[src/rtl/traffic_light_controller.sv]
// Two-road traffic light controller: a six-phase Moore FSM with a shared
// 10-bit phase counter and lamp outputs decoded only from the state register.
module traffic_light_controller #(
    parameter int GREEN_TIME  = 50,
    parameter int YELLOW_TIME = 10,
    parameter int ALLRED_TIME = 5
) (
    input  logic       clk,
    input  logic       reset,
    output logic [2:0] ns_light,
    output logic [2:0] ew_light
);

    typedef enum logic [2:0] {
        NS_GREEN  = 3'd0,
        NS_YELLOW = 3'd1,
        ALLRED_A  = 3'd2,
        EW_GREEN  = 3'd3,
        EW_YELLOW = 3'd4,
        ALLRED_B  = 3'd5
    } state_t;

    localparam logic [2:0] LAMP_RED    = 3'b100;
    localparam logic [2:0] LAMP_YELLOW = 3'b010;
    localparam logic [2:0] LAMP_GREEN  = 3'b001;

    // Terminal count of each phase, i.e. duration-1.
    localparam logic [9:0] GREEN_LAST  = 10'(GREEN_TIME - 1);
    localparam logic [9:0] YELLOW_LAST = 10'(YELLOW_TIME - 1);
    localparam logic [9:0] ALLRED_LAST = 10'(ALLRED_TIME - 1);

    state_t     r_state;
    logic [9:0] r_count;
    logic [9:0] w_last;
    logic       w_illegal;
    logic       w_done;

    // NOTE: every signal written in always_comb gets a default first, so no
    // path leaves it unassigned and no latch is inferred.
    always_comb begin
        w_last    = '0;
        w_illegal = 1'b0;
        case (r_state)
            NS_GREEN, EW_GREEN:   w_last = GREEN_LAST;
            NS_YELLOW, EW_YELLOW: w_last = YELLOW_LAST;
            ALLRED_A, ALLRED_B:   w_last = ALLRED_LAST;
            default:              w_illegal = 1'b1;
        endcase
    end

    assign w_done = (r_count == w_last);

    // NOTE: state registers use non-blocking assignments so every flop samples
    // the pre-edge values, independent of statement order.
    always_ff @(posedge clk) begin
        if (reset) begin
            r_state <= NS_GREEN;
            r_count <= '0;
        end else if (w_done || w_illegal) begin
            r_count <= '0;
            case (r_state)
                NS_GREEN:  r_state <= NS_YELLOW;
                NS_YELLOW: r_state <= ALLRED_A;
                ALLRED_A:  r_state <= EW_GREEN;
                EW_GREEN:  r_state <= EW_YELLOW;
                EW_YELLOW: r_state <= ALLRED_B;
                ALLRED_B:  r_state <= NS_GREEN;
                default:   r_state <= ALLRED_B;
            endcase
        end else begin
            r_count <= r_count + 10'd1;
        end
    end

    // Unknown encodings fall through to all-red, the only safe lamp pattern.
    always_comb begin
        ns_light = LAMP_RED;
        ew_light = LAMP_RED;
        case (r_state)
            NS_GREEN:  ns_light = LAMP_GREEN;
            NS_YELLOW: ns_light = LAMP_YELLOW;
            EW_GREEN:  ew_light = LAMP_GREEN;
            EW_YELLOW: ew_light = LAMP_YELLOW;
            default:   ;
        endcase
    end

endmodule

[config.mk]
export PLATFORM = ihp-sg13g2
export DESIGN_NAME = traffic_light_controller
export DESIGN_NICKNAME = d
export VERILOG_FILES = /design/src/rtl/traffic_light_controller.sv
export SDC_FILE = /design/constraint.sdc
export NUM_CORES = 1
export LEC_CHECK = 0
export ABC_AREA = 0
export BUFFER_PORTS_ARGS = -buffer_cell sg13g2_buf_1
export CAP_MARGIN = 20
export CELL_PAD_IN_SITES_DETAIL_PLACEMENT = 1
export CELL_PAD_IN_SITES_GLOBAL_PLACEMENT = 2
export CORE_ASPECT_RATIO = 0.9
export CORE_MARGIN = 20
export CORE_UTILIZATION = 35
export DETAILED_ROUTE_END_ITERATION = 16
export PLACE_DENSITY_LB_ADDON = 0.1
export SYNTH_ARGS = -nofsm -noshare
export SYNTH_HDL_FRONTEND = slang
export SYNTH_SLANG_ARGS = --single-unit
[constraint.sdc]
create_clock -name clk -period 1.2 [get_ports clk]
set_clock_uncertainty 0.1 [all_clocks]
set_input_delay 0.18 -clock clk [delete_from_list [all_inputs] [get_ports clk]]
set_output_delay 0.18 -clock clk [all_outputs]
set_load 0.01 [all_outputs]
Word-level counts from Yosys, hierarchy flattened
Cells that the tools add are included.
{"block": "classes", "add_sub_neg": 1, "eq_ne": 6, "n_mux": 5, "reduce_logical": 7}
{"operator": "$pmux W6 S3", "count": 1}
{"operator": "$pmux W3 S5", "count": 1}
{"operator": "$pmux W3 S2", "count": 2}
{"operator": "$add A10 B1 Y10 const B", "count": 1}
{"operator": "$eq A10 B10 Y1", "count": 1}
{"operator": "$reduce_or A2 Y1", "count": 4}
{"operator": "$eq A3 B2 Y1 const B", "count": 2}
{"operator": "$eq A3 B3 Y1 const B", "count": 2}
{"operator": "$reduce_or A6 Y1", "count": 1}
{"operator": "$eq A3 B1 Y1 const B", "count": 1}
{"operator": "$logic_not A3 Y1", "count": 1}
{"operator": "$logic_or A1 B1 Y1", "count": 1}
{"operator": "$mux W1", "count": 1}
{"block": "totals", "register_bits": 13, "inputBits": 2, "output_inout_bits": 6, "wordCells": 21}

Logic depth before layout (Yosys ltp)
Gate-level depths: netlist of the first run.
{"block": "depth", "depth_word": 6, "mapped_depth": 6, "ltp_nobuf": 5}

Worst setup path after synthesis of the first run
Ideal clock, no wire load.
{"block": "synth_timing", "path_kind": "register -> register", "start": "register r_state[0]", "end": "register r_state[0]", "setup_ns": 0.134, "arrival_ns": 1.017, "t_required_ns": 0.966, "path_slack_ns": -0.051, "stages_incl_launch_ff": 7, "path_buffers": 1, "synth_period_minus_slack_ns": 1.251, "path_cell_list": "dfrbpq_1 -> buf_16 -> mux2_1 -> xor2_1 -> nand4_1 -> mux2_1 -> nor4_2"}
{"block": "synth_between", "elab_chain_cells": 5}
{"item": "start, declared", "line": "32", "source": "state_t r_state;"}
{"item": "start signal, assigned", "line": "57", "source": "r_state <= NS_GREEN;"}
{"item": "start signal, assigned", "line": "62", "source": "NS_GREEN: r_state <= NS_YELLOW;"}
{"item": "start signal, assigned", "line": "63", "source": "NS_YELLOW: r_state <= ALLRED_A;"}
{"item": "$eq A3 B3 Y1, or another cell as far along", "line": "43, 61"}
{"item": "$reduce_or A2 Y1, on equally long branches"}
{"item": "$pmux W6 S3", "line": "43", "source": "case (r_state)"}
{"item": "$eq A10 B10 Y1", "line": "51", "source": "assign w_done = (r_count == w_last);"}
{"item": "$logic_or A1 B1 Y1", "line": "59", "source": "end else if (w_done || w_illegal) begin"}
Parallel ways exist; a longest one is shown, timed or not.
A chain may end at the register's enable or synchronous reset.

Worst setup path after layout of the first run
{"block": "layout_timing", "start": "register r_state[2]", "end": "register r_count[8]"}
{"block": "layout_between", "elab_chain_cells": 6}
{"item": "$eq A3 B3 Y1, or another cell as far along", "line": "43"}
{"item": "$reduce_or A2 Y1, on equally long branches"}
{"item": "$pmux W6 S3", "line": "43"}
{"item": "$eq A10 B10 Y1", "line": "51"}
{"item": "$logic_or A1 B1 Y1 (*)", "line": "59"}
{"item": "$reduce_or A2 Y1 (no line) (*)"}
{"item": "end signal, assigned", "line": "71", "source": "r_count <= r_count + 10'd1;"}
{"item": "end, declared", "line": "33", "source": "logic [9:0] r_count;"}
Mark *: on every way between the ends. The rest lies on a longest branch, timed or not.

==> impl_metrics.json, run 1 <==
{
  "postSynthCellCount": 96,
  "whs_path_depth": 2,
  "yosys.area_share.simple_pct": 30.3,
  "dr.pass1.iters": 2,
  "dp_slack_ps": -163,
  "die_h_um": 103,
  "detailed_place_hpwl_um": 2390,
  "top_level_ports": 8,
  "holdCritStartpoint": "reset",
  "status": "finished, violations left",
  "min_to": "r_state[0]$_SDFFE_PP0P_",
  "design_area_um2": 2120,
  "core-area_um2": 4240,
  "max_slew_margin_pct": 92.3,
  "synth_cell_type_count": 28,
  "synth_top_area_share_pct": 40.8,
  "cts_buffer_depth": 2,
  "cp_num_cells": 10,
  "finalHoldViolCount": 0,
  "drc": 0,
  "netlist_top_cells_count": "nor3_1, dfrbpq_1, nor2_1, xnor2_1",
  "whs_ps": 127,
  "gp_congestion": 0.453,
  "die-area_um2": 11400,
  "root_buffer": "buf_4",
  "antenna_cells": 0,
  "drt_wl_total_um": 3140,
  "total_power_w": 0.000836,
  "htreeDepth": 1,
  "numCtsBuffers": 3,
  "critical_path.max_fanout": 8,
  "grt_setup_unrepaired": "true",
  "cp.required_ps": 1150,
  "drt_iter0_drc": 40,
  "synth_comb_area_leader": "simple AND/OR/NAND/NOR gates",
  "routed-via-count": 785,
  "rr_worst_depth": 10,
  "yosysSeqAreaShare_pct": 40.8,
  "ir_drop_mv": 4.01,
  "hold_path_class": "input pin to flip-flop",
  "violations": "setup timing",
  "period_needed_ps": 1280,
  "slew_violations": 0,
  "grt_pass1_wl_um": 5100,
  "placed_cell_area_um2": 1830,
  "drv_fanout": 0,
  "initial_core_util_pct": 36.9,
  "path_clk_slew_ps": 50,
  "crit_arrival_ps": 1220,
  "num_rows": 16,
  "crit_type": "flip-flop to flip-flop",
  "leakage_nw": 128,
  "p_per_area_nw_per_um2": 394,
  "rr_startpoint": "r_state[2]$_SDFFE_PP0P_",
  "drt.antenna.violating_nets": 0,
  "cpMaxStageDelayCell": "dfrbpq_2",
  "maxCapViolations": 0,
  "setup_ws_ps": -76.0,
  "grt_max_degree": 9,
  "cp_cell_sequence": "buf_8, buf_8, nand2b_1, nor2_1, a221oi_1, buf_2, buf_1, a21oi_2, buf_8, nor3_2",
  "r2r_slack_ps": -80,
  "grt_overflow": 0,
  "cts_tree": "built",
  "areaGrowthSynthToFinish_pct": 36.0,
  "avgSynthCellArea_um2": 16.3,
  "synthTopCellsByArea": "dfrbpq_1, nor3_1, xnor2_1",
  "worst_pin_slew_ps": 194,
  "synth_xor_area_share_pct": 12.1,
  "wl_per_cell_um": 21.0,
  "clk_latency_ps": 170,
  "cp_common_cell": "buf_8",
  "cp-end-kind": "flip-flop",
  "cpPeakStageDelay_ps": 200,
  "start_kind": "flip-flop",
  "final.period_utilization_pct": 106,
  "clock.fmax_mhz": 784,
  "ys_seq_elements": 13,
  "synth_compound_area_share_pct": 3.60,
  "first_global_vias": 872,
  "drive_above_1_share_pct": 28.0,
  "die_w_um": 110,
  "yosys.area.top_type": "dfrbpq_1",
  "ys_warn_count": 1,
  "clock-sinks": 13,
  "syn_area_um2": 1560,
  "path_buf_inv": 5,
  "port_buffers": 7,
  "grt_antenna_before_repair": 0,
  "grt_use_total_pct": 3.96,
  "synth_most_common_cell": "nor3_1",
  "fin_nets": 153,
  "vias_per_cell": 5.23,
  "crit_family": "buffers and inverters",
  "tap-cell-count": 0,
  "synthMuxAreaShare_pct": 5.81,
  "worstReg2RegEnd": "r_count[8]$_SDFF_PP0_",
  "ys.flop_type": "dfrbpq_1",
  "setup_viol": 16
}
## per-layer routing
layer / vias up / GRT usage, % / routed length [µm]
Metal1: 438 / - / -
Metal2: 345 / 10.5 / 1900
Metal3: 2 / 5.95 / 1240
Metal4: 0 / 0 / 4
Metal5: - / 0 / 0
## registers in the layout, indices dropped and copies added (netlist names)
| name | flops |
|---|---|
| r_count | 10 |
| r_state | 3 |
## stage by stage
step / util (%) / std cells / setup TNS (ps)
2_1_floorplan: - / 108 / -9.82
3_3_place_gp: 43.1 / 138 / -1170
3_5_place_dp: 43.1 / 138 / -1550
4_1_cts: 47.8 / 145 / -170
5_1_grt: 50.1 / 150 / -1910
6_report: 50.1 / 150 / -888
## final cells by class
cell class                 count  area, µm²
inverter                       3       16.3
multi-input combinational     74        909
tie                           13       94.3
sequential                    13        642
timing repair buffer          43        414
clock inverter                 1       5.44
clock buffer                   3       43.5
fill                         306       2110
## worst register-to-register path, stage by stage, from the launching register on
cell and delay [ps]:
dfrbpq_2 200, buf_8 80, buf_8 70, nand2b_1 50
nor2_1 40, a221oi_1 150, buf_2 120, buf_1 80
a21oi_2 80, buf_8 100, nor3_2 70
## cells by family (layout without fill, tap and decap cells)
kind of cell | after synthesis | count (layout)
AND/OR/NAND/NOR | 51 | 51
multiplexers | 5 | 5
other | 1 | 13
AO/OA/AOI/OAI | 5 | 5
buffers and inverters | 8 | 50
flip-flops | 13 | 13
XOR/XNOR | 13 | 13
## power by group
| group | internal (W) | switching, W |
|---|---|---|
| clock network | 0.0000948 | 0.0000921 |
| registers | 0.000594 | 0.00000579 |
| logic | 0.0000220 | 0.0000274 |
## worst max path at each step
stage	slack, ps	to	startpoint
2_1_floorplan	-10	r_state[0]$_SDFFE_PP0P_	r_state[0]$_SDFFE_PP0P_
3_3_place_gp	-140	r_state[2]$_SDFFE_PP0P_	r_state[2]$_SDFFE_PP0P_
4_1_cts	-50	r_state[2]$_SDFFE_PP0P_	r_state[2]$_SDFFE_PP0P_
3_5_place_dp	-160	r_state[2]$_SDFFE_PP0P_	r_state[2]$_SDFFE_PP0P_
5_1_grt	-140	r_count[1]$_SDFF_PP0_	r_state[2]$_SDFFE_PP0P_
6_report	-80	r_count[8]$_SDFF_PP0_	r_state[2]$_SDFFE_PP0P_
## layout by cell type, fill, tap and decap left out
| master | Yosys | final |
|---|---|---|
| a21oi_2 | 1 | 2 |
| nor4_1 | 1 | 1 |
| or3_1 | 1 | 1 |
| and3_1 | 1 | 1 |
| nand2_1 | 6 | 6 |
| buf_8 | 1 | 4 |
| xor2_1 | 6 | 6 |
| buf_2 | 1 | 12 |
| o21ai_1 | 1 | 1 |
| dfrbpq_1 | 13 | 10 |
| or2_1 | 3 | 3 |
| tiehi | 1 | 13 |
| mux2_1 | 5 | 5 |
| nand2b_1 | 2 | 2 |
| buf_4 | 0 | 5 |
| buf_1 | 2 | 25 |
| inv_1 | 3 | 4 |
| xnor2_1 | 7 | 7 |
| nor4_2 | 1 | 1 |
| nand4_1 | 4 | 4 |
| nor2b_1 | 2 | 2 |
| nor2_2 | 0 | 4 |
| nor3_1 | 15 | 4 |
| a221oi_1 | 1 | 1 |
| nor3_2 | 0 | 11 |
| nand3_1 | 2 | 2 |
| nor2_1 | 10 | 6 |
| and2_1 | 1 | 1 |
| a21oi_1 | 2 | 1 |
| and4_1 | 2 | 2 |
| dfrbpq_2 | 0 | 3 |
## timing repair
| action | CTS | global route |
|---|---|---|
| gates resized for setup | 20 | 16 |
| pin swaps | 14 | 6 |
| setup buffers | 3 | 5 |
| hold buffers | 0 | 0 |
| endpoints found under the setup margin | 18 | 18 |
Power figures use the tool's default switching activity.
==> inputs of run 2 (changes only) <==
PLACE_DENSITY_LB_ADDON = 0.15   (was 0.1)
==> impl_metrics.json, run 2 (synthesized netlist as in run 1, its figures left out) <==
{
  "start_kind": "flip-flop",
  "worstReg2RegEnd": "r_count[7]$_SDFF_PP0_",
  "metal3_length_um": 1190,
  "final.period_utilization_pct": 105,
  "root_buffer": "buf_4",
  "die-area_um2": 11400,
  "total_power_w": 0.000840,
  "reg.largest.list": "r_count: 10 flops, r_state: 3 flops",
  "violations": "setup timing",
  "maxCapViolations": 0,
  "leakage_nw": 128,
  "drc": 0,
  "detailed_place_hpwl_um": 2390,
  "nFillCells": 311,
  "grt_use_total_pct": 4.13,
  "htreeDepth": 1,
  "num_rows": 16,
  "drt_wl_total_um": 3070,
  "grtUsagemetal4_pct": 0,
  "tap-cell-count": 0,
  "setup_ws_ps": -63.2,
  "cp-end-kind": "flip-flop",
  "grt_max_degree": 9,
  "ir_drop_mv": 5.64,
  "whs_path_depth": 2,
  "drive_above_1_share_pct": 24.5,
  "port_buffers": 7,
  "multi_input_comb_area_um2": 914,
  "die_h_um": 103,
  "crit_arrival_ps": 1220,
  "areaGrowthSynthToFinish_pct": 32.2,
  "initial_core_util_pct": 36.9,
  "regMostFlops": "r_count",
  "mostFrequentLayoutCells": "buf_1, tiehi, nor3_2, dfrbpq_1, xnor2_1",
  "drv_fanout": 0,
  "grt_overflow": 0,
  "gp_congestion": 0.453,
  "status": "finished, violations left",
  "min_to": "r_state[0]$_SDFFE_PP0P_",
  "wl_metal2_um": 1850,
  "fin_nets": 150,
  "fin_cells": 147,
  "finalHoldViolCount": 0,
  "hold_path_class": "input pin to flip-flop",
  "cts_buffer_depth": 2,
  "cts_tree": "built",
  "clock-sinks": 13,
  "critical_path.max_fanout": 8,
  "core-area_um2": 4240,
  "largest_reg_flops": 10,
  "r2r_slack_ps": -60,
  "p_per_area_nw_per_um2": 407,
  "holdCritStartpoint": "reset",
  "drt_iter0_drc": 17,
  "vias_per_cell": 5.29,
  "setup_viol": 13,
  "worst_pin_slew_ps": 213,
  "grt_pass1_wl_um": 5340,
  "final_common_cell": "buf_1",
  "die_w_um": 110,
  "metal4_wirelength_um": 23,
  "top_level_ports": 8,
  "grt_antenna_before_repair": 0,
  "top_usage_layer": "Metal2",
  "ff_latch_area_um2": 642,
  "rr_worst_depth": 8,
  "crit_type": "flip-flop to flip-flop",
  "path_clk_slew_ps": 50,
  "wl_per_cell_um": 20.9,
  "period_needed_ps": 1260,
  "dr.pass1.iters": 4,
  "clk_latency_ps": 180,
  "grt_use_metal3_pct": 5.92,
  "cts_hold_buf": 0,
  "slew_violations": 0,
  "max_slew_margin_pct": 91.5,
  "drt.antenna.violating_nets": 0,
  "numCtsBuffers": 3,
  "rr_startpoint": "r_state[2]$_SDFFE_PP0P_",
  "clock.fmax_mhz": 792,
  "dpl.cell_count": 140,
  "antenna_cells": 0,
  "routed-via-count": 778,
  "grt_setup_unrepaired": "true",
  "first_global_vias": 895,
  "cp.required_ps": 1150,
  "grtUsagemetal2_pct": 11.3
}
[run 2: cell count changes in the layout (fill, tap and decap cells not counted)]
cell / previous run / this run
buf_1: 25 / 30
buf_2: 12 / 6
buf_8: 4 / 2
nand2b_1: 2 / 1
nand2b_2: 0 / 1
nor2_1: 6 / 4
nor2_2: 4 / 6
nor3_1: 4 / 5
nor3_2: 11 / 10
[run 2: metal layers]
layer,up-vias,part of all wire (%)
Metal1,434,-
Metal2,338,60
Metal3,6,39
Metal4,0,0.75
Metal5,-,0
[run 2: per-stage QoR]
| step | util (%) | hold WS (ps) | setup TNS (ps) | setup WS, ps | area (µm²) |
|---|---|---|---|---|---|
| 6_report | 48.7 | 144 | -644 | -63.2 | 2060 |
| 5_1_grt | 48.7 | 157 | -1820 | -152 | 2060 |
| 4_1_cts | 47.9 | 136 | -878 | -85.5 | 2030 |
| 3_5_place_dp | 43.7 | 240 | -1570 | -150 | 1850 |
| 3_3_place_gp | 43.7 | 234 | -1040 | -108 | 1850 |
| 2_1_floorplan | - | 138 | -9.82 | -9.82 | 1650 |
[run 2: critical path: stages (launching register included)]
cell and delay (ps):
dfrbpq_2 240, buf_8 100, nand2b_2 40, nor2_2 30, a221oi_1 210, buf_2 140, a21oi_2 80, buf_8 110
nor3_1 90
[run 2: layout make-up]
type / instances / area share, %
clock buffers: 3 / 2.11
clock inverters: 1 / 0.264
inverters: 3 / 0.791
multi-input cells: 74 / 44.3
flip-flops and latches: 13 / 31.1
tie cells: 13 / 4.57
repair buffers: 40 / 16.9
[run 2: worst max path at each step]
stage	startpoint	end	slack, ps	cells after the start
2_1_floorplan	r_state[0]$_SDFFE_PP0P_	r_state[0]$_SDFFE_PP0P_	-10	6
3_3_place_gp	r_state[2]$_SDFFE_PP0P_	r_count[8]$_SDFF_PP0_	-110	8
5_1_grt	r_state[0]$_SDFFE_PP0P_	r_count[6]$_SDFF_PP0_	-150	7
4_1_cts	r_state[2]$_SDFFE_PP0P_	r_count[6]$_SDFF_PP0_	-90	8
3_5_place_dp	r_state[2]$_SDFFE_PP0P_	r_count[7]$_SDFF_PP0_	-150	8
6_report	r_state[2]$_SDFFE_PP0P_	r_count[7]$_SDFF_PP0_	-60	8
[run 2: what timing repair did]
| action | 4_1_cts | 5_1_grt |
|---|---|---|
| endpoints found under the setup margin | 15 | 17 |
| pin swaps | 16 | 7 |
| setup buffers | 3 | 2 |
| gates resized for setup | 16 | 11 |
[run 2: power by group]
group	total, W	switching [W]	internal, W
combinational	0.0000529	0.0000294	0.0000235
clock	0.000189	0.0000939	0.0000948
sequential	0.000599	0.00000457	0.000594
==> inputs of run 3 (changes only) <==
SETUP_SLACK_MARGIN = 0.3   (was not set)
==> impl_metrics.json, run 3 (synthesized netlist as in run 1, its figures left out) <==
{
  "vias_per_cell": 5.45,
  "crit_type": "flip-flop to flip-flop",
  "wl_metal2_um": 2170,
  "cpPeakStageDelay_ps": 210,
  "first_global_vias": 901,
  "initial_core_util_pct": 36.9,
  "dr.pass1.iters": 4,
  "path_buf_inv": 2,
  "clk_latency_ps": 180,
  "setup_ws_ps": -69.0,
  "leakage_nw": 126,
  "wl_per_cell_um": 22.6,
  "cp_cell_sequence": "buf_2, xnor2_1, and4_1, a221oi_1, buf_2, a21oi_2, mux2_1",
  "fin_nets": 157,
  "num_rows": 16,
  "r2r_slack_ps": -70,
  "cts_buffer_depth": 2,
  "drive_above_1_share_pct": 26.6,
  "rr_startpoint": "r_state[2]$_SDFFE_PP0P_",
  "crit_family": "buffers and inverters",
  "top_usage_layer": "Metal2",
  "dp_slack_ps": -130,
  "status": "finished, violations left",
  "max_slew_margin_pct": 93.5,
  "metal4_wirelength_um": 42,
  "grt_overflow": 0,
  "whs_path_depth": 2,
  "drc": 0,
  "p_per_area_nw_per_um2": 400,
  "regMostFlops": "r_count",
  "start_kind": "flip-flop",
  "die-area_um2": 11400,
  "final_common_cell": "buf_1",
  "slew_violations": 0,
  "whs_ps": 155,
  "root_buffer": "buf_4",
  "setup_viol": 14,
  "worst_pin_slew_ps": 164,
  "core-area_um2": 4240,
  "port_buffers": 7,
  "worstReg2RegEnd": "r_state[2]$_SDFFE_PP0P_",
  "path_clk_slew_ps": 60,
  "cp.required_ps": 1170,
  "fin_util_pct": 50.2,
  "critical_path.max_fanout": 4,
  "final.period_utilization_pct": 106,
  "grt_use_total_pct": 4.48,
  "grt_max_degree": 9,
  "grt_setup_unrepaired": "true",
  "violations": "setup timing",
  "mostFrequentLayoutCells": "buf_1, buf_2, tiehi",
  "grtUsagemetal2_pct": 13.2,
  "rr_worst_depth": 7,
  "grt_antenna_before_repair": 0,
  "detailed_place_hpwl_um": 2500,
  "tap-cell-count": 0,
  "die_w_um": 110,
  "antenna_cells": 0,
  "grtUsagemetal4_pct": 0,
  "drt_wl_total_um": 3490,
  "ir_drop_mv": 8.22,
  "holdCritStartpoint": "reset",
  "die_h_um": 103,
  "total_power_w": 0.000850,
  "period_needed_ps": 1270,
  "numCtsBuffers": 3,
  "drt_iter0_drc": 40,
  "cts_tree": "built",
  "finalHoldViolCount": 0,
  "htreeDepth": 1,
  "cp_common_cell": "buf_2",
  "min_to": "r_state[0]$_SDFFE_PP0P_",
  "cp-end-kind": "flip-flop",
  "grt_pass1_wl_um": 5650,
  "areaGrowthSynthToFinish_pct": 36.1,
  "top_level_ports": 8,
  "grt_use_metal3_pct": 5.79,
  "clock-sinks": 13,
  "clock.fmax_mhz": 788,
  "gp_congestion": 0.453,
  "maxCapViolations": 0,
  "hold_path_class": "input pin to flip-flop",
  "drv_fanout": 0,
  "cpMaxStageDelayCell": "dfrbpq_2",
  "metal3_length_um": 1270,
  "reg.largest.list": "r_count: 10 flops, r_state: 3 flops",
  "drt.antenna.violating_nets": 0,
  "crit_arrival_ps": 1230,
  "routed-via-count": 839,
  "largest_reg_flops": 10
}
-- run 3: worst register-to-register path, delay by kind of cell (launching register included) --
| family | cells | stage delay (ps) |
|---|---|---|
| buffers and inverters | 2 | 220 |
| DFF | 1 | 210 |
| and+or+nand+nor | 1 | 190 |
| muxes | 1 | 190 |
| AOI/OAI and AO/OA | 2 | 150 |
| xor gates and xnor gates | 1 | 100 |
-- run 3: power by group --
group          switching, W  total [W]  internal (W)
registers        0.00000464   0.000598      0.000593
clock network      0.000104   0.000199     0.0000951
logic             0.0000290  0.0000532     0.0000242
total              0.000137   0.000850      0.000712
-- run 3: stage by stage --
| step | setup TNS [ps] | instances | cell area [µm²] |
|---|---|---|---|
| finish | -504 | 154 | 2130 |
| global route | -1900 | 154 | 2130 |
| CTS | -381 | 150 | 2060 |
| detailed placement | -1070 | 139 | 1850 |
| global placement | -383 | 139 | 1850 |
| floorplan | -9.70 | 108 | 1670 |
-- run 3: metal layers --
| metal | share of wire [%] | vias up |
|---|---|---|
| Metal1 | - | 444 |
| Metal2 | 62 | 379 |
| Metal3 | 36 | 16 |
| Metal4 | 1.2 | 0 |
| Metal5 | 0 | - |
-- run 3: final cells by class --
type,instances,area (µm²)
inverter,3,16.3
fill,305,2110
clock buffer,3,43.5
tie,13,94.3
sequential,13,640
clock inverter,1,5.44
multi-input combinational,74,913
timing repair buffer,47,414
-- run 3: worst max path at each step --
| stage | startpoint | end | cells past startpoint | slack, ps |
|---|---|---|---|---|
| floorplan | r_state[0]$_SDFFE_PP0P_ | r_state[0]$_SDFFE_PP0P_ | 6 | -10 |
| global placement | r_state[0]$_SDFFE_PP0P_ | r_state[2]$_SDFFE_PP0P_ | 6 | -90 |
| CTS | r_state[2]$_SDFFE_PP0P_ | r_state[0]$_SDFFE_PP0P_ | 7 | -50 |
| detailed placement | r_state[2]$_SDFFE_PP0P_ | r_state[0]$_SDFFE_PP0P_ | 7 | -130 |
| finish | r_state[2]$_SDFFE_PP0P_ | r_state[2]$_SDFFE_PP0P_ | 7 | -70 |
| global route | r_state[2]$_SDFFE_PP0P_ | r_state[2]$_SDFFE_PP0P_ | 7 | -160 |
-- run 3: timing repair --
item	4_1_cts	5_1_grt
hold buffers	0	0
gates resized for setup	20	9
setup buffers	7	4
setup endpoints to repair	19	19
pin swaps	12	4
